===== src/rtl/compressor_tree_pkg.sv =====
// rtl/compressor_tree_pkg.sv - shared types and sizing helpers for the carry-save reduction tree
package compressor_tree_pkg;

  typedef struct packed {
    logic valid;
    logic first;
    logic last;
  } stage_sb_t;

  function automatic int tree_layers(input int n);
    return $clog2(n) - 1;
  endfunction

  function automatic int layer_width(input int n, input int k);
    return n >> k;
  endfunction

  // Stage k's vectors start at this index in the flattened stage register file.
  function automatic int stage_offset(input int n, input int k);
    return 2 * n - 2 * (n >> k);
  endfunction

endpackage


===== src/rtl/compressor_tree_if.sv =====
// rtl/compressor_tree_if.sv - beat/result handshake bundle between producer, tree and adder
interface compressor_tree_if #(
  parameter int N_IN     = 8,
  parameter int IN_SIZE  = 14,
  parameter int OUT_SIZE = 20
);
  logic                in_valid_i;
  logic                in_ready_o;
  logic [IN_SIZE-1:0]  in_data_i [N_IN];
  logic                in_first_i;
  logic                in_last_i;
  logic                out_valid_o;
  logic                out_ready_i;
  logic [OUT_SIZE-1:0] sum_o;
  logic [OUT_SIZE-1:0] carry_o;

  modport slave (
    input  in_valid_i, in_data_i, in_first_i, in_last_i, out_ready_i,
    output in_ready_o, out_valid_o, sum_o, carry_o
  );

  modport master (
    output in_valid_i, in_data_i, in_first_i, in_last_i, out_ready_i,
    input  in_ready_o, out_valid_o, sum_o, carry_o
  );
endinterface


===== src/rtl/compressor_4_2_cell.sv =====
// rtl/compressor_4_2_cell.sv - single-bit 4:2 compressor built from two chained full adders
module compressor_4_2_cell (
  input  logic a,
  input  logic b,
  input  logic c,
  input  logic d,
  input  logic cin,
  output logic sum,
  output logic carry,
  output logic cout
);
  logic s1;

  // cout does not depend on cin, so the lateral chain never ripples.
  assign s1    = a ^ b ^ c;
  assign cout  = (a & b) | (a & c) | (b & c);
  assign sum   = s1 ^ d ^ cin;
  assign carry = (s1 & d) | (s1 & cin) | (d & cin);
endmodule


===== src/rtl/compressor_tree_layer.sv =====
// rtl/compressor_tree_layer.sv - combinational layer reducing N_VEC vectors to N_VEC/2 via 4:2 cells
module compressor_tree_layer #(
  parameter int N_VEC = 4,
  parameter int WIDTH = 20
) (
  input  logic [N_VEC-1:0][WIDTH-1:0]   in_vec,
  output logic [N_VEC/2-1:0][WIDTH-1:0] out_vec
);
  for (genvar g = 0; g < N_VEC / 4; g++) begin : g_grp
    logic [WIDTH-1:0] s;
    logic [WIDTH-2:0] c;
    logic [WIDTH-2:0] co;
    logic [WIDTH-1:0] cin_v;

    assign cin_v = {co, 1'b0};

    for (genvar b = 0; b < WIDTH - 1; b++) begin : g_bit
      compressor_4_2_cell u_cell (
        .a     (in_vec[4*g][b]),
        .b     (in_vec[4*g+1][b]),
        .c     (in_vec[4*g+2][b]),
        .d     (in_vec[4*g+3][b]),
        .cin   (cin_v[b]),
        .sum   (s[b]),
        .carry (c[b]),
        .cout  (co[b])
      );
    end

    // At the MSB both weight-2 outputs fall off the end, only the sum bit survives.
    assign s[WIDTH-1] = ^{in_vec[4*g][WIDTH-1], in_vec[4*g+1][WIDTH-1],
                          in_vec[4*g+2][WIDTH-1], in_vec[4*g+3][WIDTH-1], cin_v[WIDTH-1]};

    assign out_vec[2*g]   = s;
    assign out_vec[2*g+1] = {c, 1'b0};
  end
endmodule


===== src/rtl/compressor_tree.sv =====
// rtl/compressor_tree.sv - pipelined N-operand 4:2 reduction tree with carry-save packet accumulator
module compressor_tree
  import compressor_tree_pkg::*;
#(
  parameter int N_IN     = 8,
  parameter int IN_SIZE  = 14,
  parameter int OUT_SIZE = 20,
  parameter int ACC_EN   = 1
) (
  input logic              clk_i,
  input logic              rst_i,
  compressor_tree_if.slave bus
);
  localparam int L     = tree_layers(N_IN);
  localparam int TOTAL = stage_offset(N_IN, L + 1);

  logic                          en;
  logic [TOTAL-1:0][OUT_SIZE-1:0] vec_q;
  logic [TOTAL-1:0][OUT_SIZE-1:0] vec_d;
  stage_sb_t [L:0]               sb_q;
  logic [OUT_SIZE-1:0]           acc_sum;
  logic [OUT_SIZE-1:0]           acc_carry;
  logic                          out_valid;
  logic [3:0][OUT_SIZE-1:0]      acc_in;
  logic [1:0][OUT_SIZE-1:0]      acc_next;
  logic                          acc_first;
  logic                          acc_last;
  logic                          acc_write;

  assign en              = !(out_valid && !bus.out_ready_i);
  assign bus.in_ready_o  = en;
  assign bus.out_valid_o = out_valid;
  assign bus.sum_o       = acc_sum;
  assign bus.carry_o     = acc_carry;

  for (genvar i = 0; i < N_IN; i++) begin : g_ext
    logic signed [IN_SIZE-1:0] op;
    assign op       = bus.in_data_i[i];
    assign vec_d[i] = OUT_SIZE'(op);
  end

  for (genvar k = 1; k <= L; k++) begin : g_layer
    localparam int NI = layer_width(N_IN, k - 1);
    localparam int NO = layer_width(N_IN, k);
    localparam int OI = stage_offset(N_IN, k - 1);
    localparam int OO = stage_offset(N_IN, k);

    compressor_tree_layer #(.N_VEC(NI), .WIDTH(OUT_SIZE)) u_layer (
      .in_vec  (vec_q[OI +: NI]),
      .out_vec (vec_d[OO +: NO])
    );
  end

  assign acc_first = (ACC_EN == 0) || sb_q[L].first;
  assign acc_last  = (ACC_EN == 0) || sb_q[L].last;
  assign acc_write = en && sb_q[L].valid;

  always_comb begin
    acc_in[0] = vec_q[TOTAL-2];
    acc_in[1] = vec_q[TOTAL-1];
    acc_in[2] = acc_first ? '0 : acc_sum;
    acc_in[3] = acc_first ? '0 : acc_carry;
  end

  compressor_tree_layer #(.N_VEC(4), .WIDTH(OUT_SIZE)) u_acc (
    .in_vec  (acc_in),
    .out_vec (acc_next)
  );

  always_ff @(posedge clk_i) begin
    if (rst_i) begin
      vec_q     <= '0;
      sb_q      <= '0;
      acc_sum   <= '0;
      acc_carry <= '0;
      out_valid <= 1'b0;
    end else begin
      if (en) begin
        vec_q   <= vec_d;
        sb_q[0] <= '{valid: bus.in_valid_i, first: bus.in_first_i, last: bus.in_last_i};
        for (int k = 1; k <= L; k++) begin
          sb_q[k] <= sb_q[k-1];
        end
      end
      if (acc_write) begin
        acc_sum   <= acc_next[0];
        acc_carry <= acc_next[1];
      end
      // A new last beat wins over the handshake that would clear the flag.
      if (acc_write && acc_last) begin
        out_valid <= 1'b1;
      end else if (out_valid && bus.out_ready_i) begin
        out_valid <= 1'b0;
      end
    end
  end
endmodule

===== src/flat_wrapper.sv =====
// flat-port wrapper written by rule: the top's interface ports become plain ports
module compressor_tree_flat import compressor_tree_pkg::*;
#(
  parameter int N_IN     = 8,
  parameter int IN_SIZE  = 14,
  parameter int OUT_SIZE = 20,
  parameter int ACC_EN   = 1
)
  (clk_i, rst_i, bus_in_valid_i, bus_in_data_i, bus_in_first_i, bus_in_last_i, bus_out_ready_i, bus_in_ready_o, bus_out_valid_o, bus_sum_o, bus_carry_o);
  compressor_tree_if #(.N_IN(N_IN), .IN_SIZE(IN_SIZE), .OUT_SIZE(OUT_SIZE)) bus_i ();
  input logic clk_i;
  input logic rst_i;
  input wire logic [$bits(bus_i.in_valid_i)-1:0] bus_in_valid_i;
  input wire logic [$bits(bus_i.in_data_i)-1:0] bus_in_data_i;
  input wire logic [$bits(bus_i.in_first_i)-1:0] bus_in_first_i;
  input wire logic [$bits(bus_i.in_last_i)-1:0] bus_in_last_i;
  input wire logic [$bits(bus_i.out_ready_i)-1:0] bus_out_ready_i;
  output wire logic [$bits(bus_i.in_ready_o)-1:0] bus_in_ready_o;
  output wire logic [$bits(bus_i.out_valid_o)-1:0] bus_out_valid_o;
  output wire logic [$bits(bus_i.sum_o)-1:0] bus_sum_o;
  output wire logic [$bits(bus_i.carry_o)-1:0] bus_carry_o;
  assign bus_i.in_valid_i = bus_in_valid_i;
  assign bus_i.in_data_i = {>>{bus_in_data_i}};
  assign bus_i.in_first_i = bus_in_first_i;
  assign bus_i.in_last_i = bus_in_last_i;
  assign bus_i.out_ready_i = bus_out_ready_i;
  assign bus_in_ready_o = bus_i.in_ready_o;
  assign bus_out_valid_o = bus_i.out_valid_o;
  assign bus_sum_o = bus_i.sum_o;
  assign bus_carry_o = bus_i.carry_o;
  compressor_tree #(.N_IN(N_IN), .IN_SIZE(IN_SIZE), .OUT_SIZE(OUT_SIZE), .ACC_EN(ACC_EN)) u_core (.clk_i(clk_i), .rst_i(rst_i), .bus(bus_i));
endmodule

===== config.mk =====
export PLATFORM = asap7
export DESIGN_NAME = compressor_tree_flat
export DESIGN_NICKNAME = d
export VERILOG_FILES = /design/src/rtl/compressor_tree_pkg.sv /design/src/rtl/compressor_tree_if.sv /design/src/rtl/compressor_4_2_cell.sv /design/src/rtl/compressor_tree_layer.sv /design/src/rtl/compressor_tree.sv /design/src/flat_wrapper.sv
export SDC_FILE = /design/constraint.sdc
export NUM_CORES = 1
export LEC_CHECK = 0
export ABC_CLOCK_PERIOD_IN_PS = 360
export BUFFER_PORTS_ARGS = -buffer_cell BUFx2_ASAP7_75t_R
export CORE_MARGIN = 1
export CORE_UTILIZATION = 50
export CORNER = TC
export DETAILED_ROUTE_END_ITERATION = 6
export PLACE_DENSITY = 0.72
export SLEW_MARGIN = 20
export SYNTH_ARGS = -nofsm -noshare
export SYNTH_HDL_FRONTEND = slang
export SYNTH_SLANG_ARGS = --single-unit

===== constraint.sdc =====
# times in ps, capacitances in fF
create_clock -name clk_i -period 360 [get_ports clk_i]
set_input_delay 36 -clock clk_i [delete_from_list [all_inputs] [get_ports clk_i]]
set_output_delay 36 -clock clk_i [all_outputs]
set_load 2 [all_outputs]

==> Implementation_results.wiki, run 1 <==
{| class="wikitable"
! Metric !! Value
|-
| Placer congestion estimate || 0.5557
|-
| Capture point of the worst path || u_core.bus.sum_o[9]$_SDFFE_PP0P_
|-
| Async set-reset flop share out of synthesis || 0%
|-
| Leading cell types by total area after synthesis || DFFHQNx1_ASAP7_75t_R (43%), OA211x2_ASAP7_75t_R (17%), FAx1_ASAP7_75t_R (14%), NAND2x1_ASAP7_75t_R (12%), INVx1_ASAP7_75t_R (3.8%)
|-
| Power, Total || 2.070 mW
|-
| Total power divided by cell area || 9643 mW/mm2
|-
| Slew @ Worst Pin || 151.2 ps
|-
| Worst supply voltage drop on vdd || 0.003242 V
|-
| Area growth from synthesis to final layout || 25.02%
|-
| Fin. Hold Viols || 0
|-
| CTS sink count || 253
|-
| Peak fanout along the critical path || 40
|-
| Achievable frequency || 2912 MHz
|-
| Total Routed Length || 3435 um
|-
| Number of cells after detailed placement || 1,426
|-
| Number of top-level design ports || 160
|-
| Initial standard-cell utilization of the core || 50.64%
|-
| Slowest stage delay, CP || 76 ps
|-
| Leading cell types in the layout, fill and taps excluded || BUFx2_ASAP7_75t_R (498), DFFHQNx1_ASAP7_75t_R (253), OA211x2_ASAP7_75t_R (245), NAND2x1_ASAP7_75t_R (239), INVx1_ASAP7_75t_R (147)
|-
| Non-filler cells in the finished layout || 1,808
|-
| Clk buf depth || 3
|-
| WS Path Type || register to register
|-
| Tot GR Track Use || 9.848%
|-
| Global-route wire length before repair || 5620 um
|-
| Detailed-route vias per instance || 6.619
|-
| Tmin final || 343.4 ps
|-
| Reg-to-reg endpoint || u_core.bus.sum_o[9]$_SDFFE_PP0P_
|-
| Reg-to-Reg Start || u_core.acc_first$_SDFFE_PP0N_
|-
| Average cell area after synthesis || 0.1431 um2
|-
| Share of final-layout standard cells stronger than drive strength 1 || 52.33%
|-
| TritonCTS buffer count || 30
|-
| Final worst-path cycle share || 95.38%
|-
| Number of setup buffers added after CTS || 0
|-
| Cell class contributing the biggest share of worst-path delay || adder cells
|-
| Count of cell instances traversed by the critical path || 6
|-
| Synth Cell Area || 171.7 um2
|-
| Launching element type of the critical path || register
|-
| Nets@finish || 1,888
|-
| Critical-path cell list || BUFx6f > NAND2x1 > FAx1 > FAx1 > NAND2x1 > OA211x2
|-
| Data required time at the worst endpoint || 445 ps
|-
| Smallest hold slack || 7.066 ps
|-
| Leading cell type in the layout, fill and taps excluded || BUFx2_ASAP7_75t_R
|-
| First element of the critical path || u_core.acc_first$_SDFFE_PP0N_
|-
| Leakage power figure || 191.8 nW
|-
| 1st-pass router iterations || 4
|-
| Final max-slew violation count || 0
|-
| DRC viols || 0
|-
| Clock Latency Late Sink || 102 ps
|-
| GRT Residual Overflow || 0
|-
| Worst setup slack before clock tree synthesis || 30.61 ps
|-
| WL per Instance || 1.900 um
|-
| Number of global-route vias before repair || 11,650
|-
| Filler cell count || 1,604
|-
| Number of failing setup endpoints in the final timing report || 0
|-
| Die Y-Extent || 20.53 um
|-
| # Max-Cap Violations || 0
|-
| Endpoint class of the critical path || register
|-
| Top-area cell type share of the netlist area || 42.97%
|-
| Data arrival at the endpoint of the critical path || 429 ps
|-
| Pin count of the biggest net entering global routing || 100
|-
| Max H-tree Level || 1
|-
| Library cell with the largest summed area after synthesis || DFFHQNx1_ASAP7_75t_R
|-
| Slew Limit Headroom || 52.75%
|-
| Diodes inserted || 0
|-
| Most used flip-flop cell after synthesis || DFFHQNx1_ASAP7_75t_R
|-
| Root buf cell || BUFx4_ASAP7_75t_R
|-
| Setup tns final || 0 ps
|-
| Setup repair after global routing missed its margin || no
|-
| Kind of path behind the tightest hold check || primary input to register
|-
| Post-synthesis cell type count || 27
|-
| Die area || 421.5 um2
|-
| HPWL after detailed placement || 2227 um
|-
| Setup WS post-layout || 16.62 ps
|-
| Clock-pin slew reported for the worst setup and hold paths after clock tree synthesis || 16 ps
|-
| Placeable core region || 339.1 um2
|-
| Post-synthesis sequential element count || 253
|-
| Number of standard-cell rows in the floorplan || 68
|-
| Number of cell instances on the worst register-to-register path || 6
|-
| Number of warning messages in the yosys log || 1
|-
| Antenna-violating nets left || 0
|-
| Buffering stage count on the worst path with inverters included || 1
|-
| Clock tree from TritonCTS || done
|-
| Cells after Synth || 1,200
|-
| Minimum setup slack among reg-to-reg paths || 17 ps
|-
| Worst Clk Skew || 7.873 ps
|-
| Highest-delay cell along the critical path || FAx1_ASAP7_75t_R
|-
| Run status || complete, no violations
|-
| Register area share after synthesis || 42.97%
|-
| Die extent in x || 20.53 um
|-
| Number of vias in the routed layout || 11,970
|-
| # port buffers || 157
|-
| Iteration-0 DRC Markers || 433
|}
metal layers:
layer	track usage (%)	wire length, um	vias up
M1	-	-	4580
M2	23.19	1319	6632
M3	19.91	1705	633
M4	2.304	284	121
M5	2.638	125	2
M6	0	0	0
M7	0	0	-
worst min-delay path by stage:
stage,slack (ps),cells after the start,startpoint,end
floorplan,55,2,rst_i,u_core.acc_in[38]$_SDFFE_PP0N_
global placement,69,2,u_core.bus.carry_o[2]$_SDFFE_PP0P_,u_core.bus.carry_o[2]$_SDFFE_PP0P_
detailed placement,69,2,u_core.bus.carry_o[2]$_SDFFE_PP0P_,u_core.bus.carry_o[2]$_SDFFE_PP0P_
CTS,-34,2,bus_in_data_i[0],u_core.vec_q[140]$_SDFFE_PP0N_
global route,-0.6,4,bus_in_data_i[98],u_core.vec_q[0]$_SDFFE_PP0N_
finish,7,4,bus_in_data_i[42],u_core.vec_q[80]$_SDFFE_PP0N_
worst register-to-register path: stages (launching register included):
cell	delay, ps
DFFHQNx1_ASAP7_75t_R	53
BUFx6f_ASAP7_75t_R	34
NAND2x1_ASAP7_75t_R	45
FAx1_ASAP7_75t_R	76
FAx1_ASAP7_75t_R	70
NAND2x1_ASAP7_75t_R	20
OA211x2_ASAP7_75t_R	28
power by group:
group | internal (mW) | switching, mW
clock network | 0.357 | 0.290
logic | 0.235 | 0.187
registers | 0.924 | 0.0758
registers in the layout, indices dropped and copies added (netlist names):
signal and count:
u_core.acc_first 1, u_core.acc_in 33, u_core.acc_last 1, u_core.bus.carry_o 18, u_core.bus.out_valid_o 1, u_core.bus.sum_o 20
u_core.sb_q 7, u_core.vec_q 172
synthesized netlist by cell type (3+ instances only):
cell / n
OA21x2_ASAP7_75t_R: 7
XNOR2x2_ASAP7_75t_R: 6
AND3x1_ASAP7_75t_R: 4
OR3x1_ASAP7_75t_R: 6
BUFx2_ASAP7_75t_R: 62
BUFx3_ASAP7_75t_R: 24
DFFHQNx1_ASAP7_75t_R: 253
AND2x2_ASAP7_75t_R: 24
NOR2x1_ASAP7_75t_R: 11
OR2x2_ASAP7_75t_R: 22
XNOR2x1_ASAP7_75t_R: 3
NAND2x1_ASAP7_75t_R: 239
XOR2x2_ASAP7_75t_R: 5
OA211x2_ASAP7_75t_R: 245
AO21x1_ASAP7_75t_R: 9
INVx1_ASAP7_75t_R: 148
FAx1_ASAP7_75t_R: 116
BUFx6f_ASAP7_75t_R: 4
kinds of logic after synthesis:
kind of cell,Yosys count,synth area share [%]
XOR/XNOR,14,1.333
buffers and inverters,240,8.033
AND/OR/NAND/NOR,309,15.79
flip-flops,253,42.97
AO/OA/AOI/OAI,267,18.05
other,1,0.02548
adder cells (fa/ha/maj),116,13.79
metrics by stage:
step	area [um2]	util (%)
finish	214.6	63.30
global route	214.6	63.30
CTS	212.2	62.57
detailed placement	183.3	54.06
global placement	183.3	54.06
floorplan	171.7	-
area by class of cell:
type,count,area [um2],share of cell area (%)
multi-input combinational,706,84.08,39.17
sequential,253,73.77,34.37
timing repair buffer,511,38.97,18.16
clock buffer,50,7.115,3.315
inverter,150,6.648,3.097
tap,136,3.966,1.848
tie,2,0.08748,0.04076
repair_timing:
action / in CTS / in global routing
hold buffers: 298 / 34
hold endpoints to repair: 122 / 18
gates resized for setup: 0 / 1
setup endpoints to repair: 0 / 1
(Power assumes the default switching activity.)
==> run 2: changes to the inputs <==
Settings changed: ABC_CLOCK_PERIOD_IN_PS 360 to 300, PLACE_DENSITY 0.72 to 0.74.
Clock period 360 ps to 300 ps, I/O delays scaled along.
==> run 2 against run 1 <==
  * The flow now finishes with violations (setup timing)
  * Clock-buffer cell count rose by 5
  * Sequential cell count did not move
  * Setup slack got worse by 28 ps
  * First-iteration DRC count fell by 6.5%
  * Critical path type unchanged
  * Largest cell class unchanged
==> Implementation_results.wiki, run 2 (synthesis results as in run 1) <==
{| class="wikitable"
! Metric !! Value
|-
| Run status || complete, but fails checks
|-
| Failing checks || setup timing
|-
| Diodes inserted || 0
|-
| Placeable core region || 339.1 um2
|-
| WS Path Type || register to register
|-
| CTS sink count || 253
|-
| Die extent in x || 20.53 um
|-
| Reg-to-Reg Start || u_core.acc_first$_SDFFE_PP0N_
|-
| Global-route wire length before repair || 5642 um
|-
| Iteration-0 DRC Markers || 405
|-
| GRT Residual Overflow || 0
|-
| Reg-to-reg endpoint || u_core.bus.sum_o[17]$_SDFFE_PP0P_
|-
| Clock-pin slew reported for the worst setup and hold paths after clock tree synthesis || 17 ps
|-
| Root buf cell || BUFx4_ASAP7_75t_R
|-
| Number of flip-flops under the largest register name || 172
|-
| Endpoint, Worst Hold || u_core.vec_q[124]$_SDFFE_PP0N_
|-
| Worst hold path cell count || 5
|-
| Peak fanout along the critical path || 7
|-
| Antenna-violating nets left || 0
|-
| Setup repair after global routing missed its margin || yes
|-
| Worst supply voltage drop on vdd || 0.003858 V
|-
| Clk buf depth || 3
|-
| Critical hold path startpoint || bus_in_data_i[18]
|-
| Worst Clk Skew || 9.232 ps
|-
| Minimum setup slack among reg-to-reg paths || -11 ps
|-
| Area growth from synthesis to final layout || 27.67%
|-
| Number of failing setup endpoints in the final timing report || 15
|-
| Clock tree from TritonCTS || done
|-
| Nets@finish || 1,914
|-
| Setup WS post-layout || -11.05 ps
|-
| Smallest hold slack || 7.836 ps
|-
| Leakage power figure || 200.2 nW
|-
| Final core utilization || 64.65%
|-
| Detailed-route vias per instance || 6.632
|-
| # port buffers || 157
|-
| HPWL after detailed placement || 2228 um
|-
| DRC viols || 0
|-
| Leading cell type in the layout, fill and taps excluded || BUFx2_ASAP7_75t_R
|-
| Pin count of the biggest net entering global routing || 70
|-
| First element of the critical path || u_core.acc_first$_SDFFE_PP0N_
|-
| Data arrival at the endpoint of the critical path || 400 ps
|-
| Placer congestion estimate || 0.5618
|-
| Multi-input logic area || 84.96 um2
|-
| Kind of path behind the tightest hold check || primary input to register
|-
| Tot GR Track Use || 9.946%
|-
| Power, Total || 2.575 mW
|-
| Slew @ Worst Pin || 106.3 ps
|-
| 1st-pass router iterations || 4
|-
| Number of standard-cell rows in the floorplan || 68
|-
| Number of global-route vias before repair || 11,610
|-
| Tmin final || 311.1 ps
|-
| Number of vias in the routed layout || 12,200
|-
| Fin. Hold Viols || 0
|-
| Share of final-layout standard cells stronger than drive strength 1 || 53.99%
|-
| Launching element type of the critical path || register
|-
| Filler cell count || 1,521
|-
| Die area || 421.5 um2
|-
| Total Routed Length || 3522 um
|-
| Total power divided by cell area || 11,750 mW/mm2
|-
| Number of cell instances on the worst register-to-register path || 7
|-
| Register name with the most flops || u_core.vec_q
|-
| Endpoint class of the critical path || register
|-
| Achievable frequency || 3215 MHz
|-
| Max H-tree Level || 1
|-
| Final max-slew violation count || 0
|-
| # Max-Cap Violations || 0
|-
| Slew Limit Headroom || 66.79%
|-
| Final worst-path cycle share || 103.7%
|-
| Footprint of the flip-flops and latches || 73.79 um2
|-
| Die Y-Extent || 20.53 um
|-
| Worst setup slack before clock tree synthesis || -13.27 ps
|-
| Number of top-level design ports || 160
|-
| Clock Latency Late Sink || 105 ps
|-
| WL per Instance || 1.914 um
|-
| Data required time at the worst endpoint || 389 ps
|-
| TritonCTS buffer count || 30
|-
| Initial standard-cell utilization of the core || 50.64%
|-
| Leading cell types in the layout, fill and taps excluded || BUFx2_ASAP7_75t_R (506), DFFHQNx1_ASAP7_75t_R (252), OA211x2_ASAP7_75t_R (245), NAND2x1_ASAP7_75t_R (228), INVx1_ASAP7_75t_R (147)
|}
-- run 2: metrics by stage --
stage	std cells	cell area (um2)	setup TNS, ps
floorplan	1201	172.5	-41.15
global placement	1434	183.9	-14.48
detailed placement	1434	183.9	-46.08
CTS	1803	215.7	-150.3
global route	1840	219.2	-261.4
finish	1840	219.2	-96.11
-- run 2: worst max-delay path, cell delays in order (launching register included) --
cell and delay (ps):
DFFHQNx1_ASAP7_75t_R 64, BUFx6f_ASAP7_75t_R 30, BUFx12f_ASAP7_75t_R 20, NAND2x2_ASAP7_75t_R 12, FAx1_ASAP7_75t_R 66, FAx1_ASAP7_75t_R 59, NAND2x1_ASAP7_75t_R 16, OA211x2_ASAP7_75t_R 29
-- run 2: cell type report --
| cell class | instances | share of cell area (%) |
|---|---|---|
| clock buffers | 55 | 3.692 |
| well taps | 136 | 1.809 |
| multi-input cells | 706 | 38.76 |
| tie cells | 2 | 0.03991 |
| repair buffers | 537 | 18.92 |
| inverters | 150 | 3.086 |
| flip-flops and latches | 253 | 33.66 |
| clock inverters | 1 | 0.03326 |
-- run 2: worst max-delay path by stage --
stage | end | depth (start not counted)
6_report | u_core.bus.sum_o[17]$_SDFFE_PP0P_ | 7
3_5_place_dp | u_core.acc_in[15]$_SDFFE_PP0N_ | 4
2_1_floorplan | u_core.bus.sum_o[19]$_SDFFE_PP0P_ | 9
4_1_cts | u_core.bus.sum_o[6]$_SDFFE_PP0P_ | 7
5_1_grt | u_core.bus.sum_o[10]$_SDFFE_PP0P_ | 7
3_3_place_gp | u_core.acc_in[15]$_SDFFE_PP0N_ | 4
-- run 2: per-layer routing --
metal | global-route usage (%) | wire, um | up-vias | part of all wire [%]
M7 | 0 | 0 | - | 0
M1 | - | - | 4634 | -
M2 | 23.16 | 1300 | 6755 | 37
M6 | 0 | 0 | 0 | 0
M5 | 2.401 | 120 | 0 | 3.4
M3 | 20.36 | 1779 | 699 | 51
M4 | 2.568 | 321 | 115 | 9.1
-- run 2: timing repair --
item,4_1_cts,5_1_grt
gates cloned,1,0
pin swaps,13,11
setup endpoints to repair,9,19
endpoints found under the hold margin,126,18
gates resized for setup,9,14
setup buffers,11,3
hold buffers,301,35
-- run 2: power by group --
group | internal [mW] | switching [mW]
clock network | 0.497 | 0.363
logic | 0.289 | 0.226
registers | 1.11 | 0.0907
total | 1.89 | 0.680
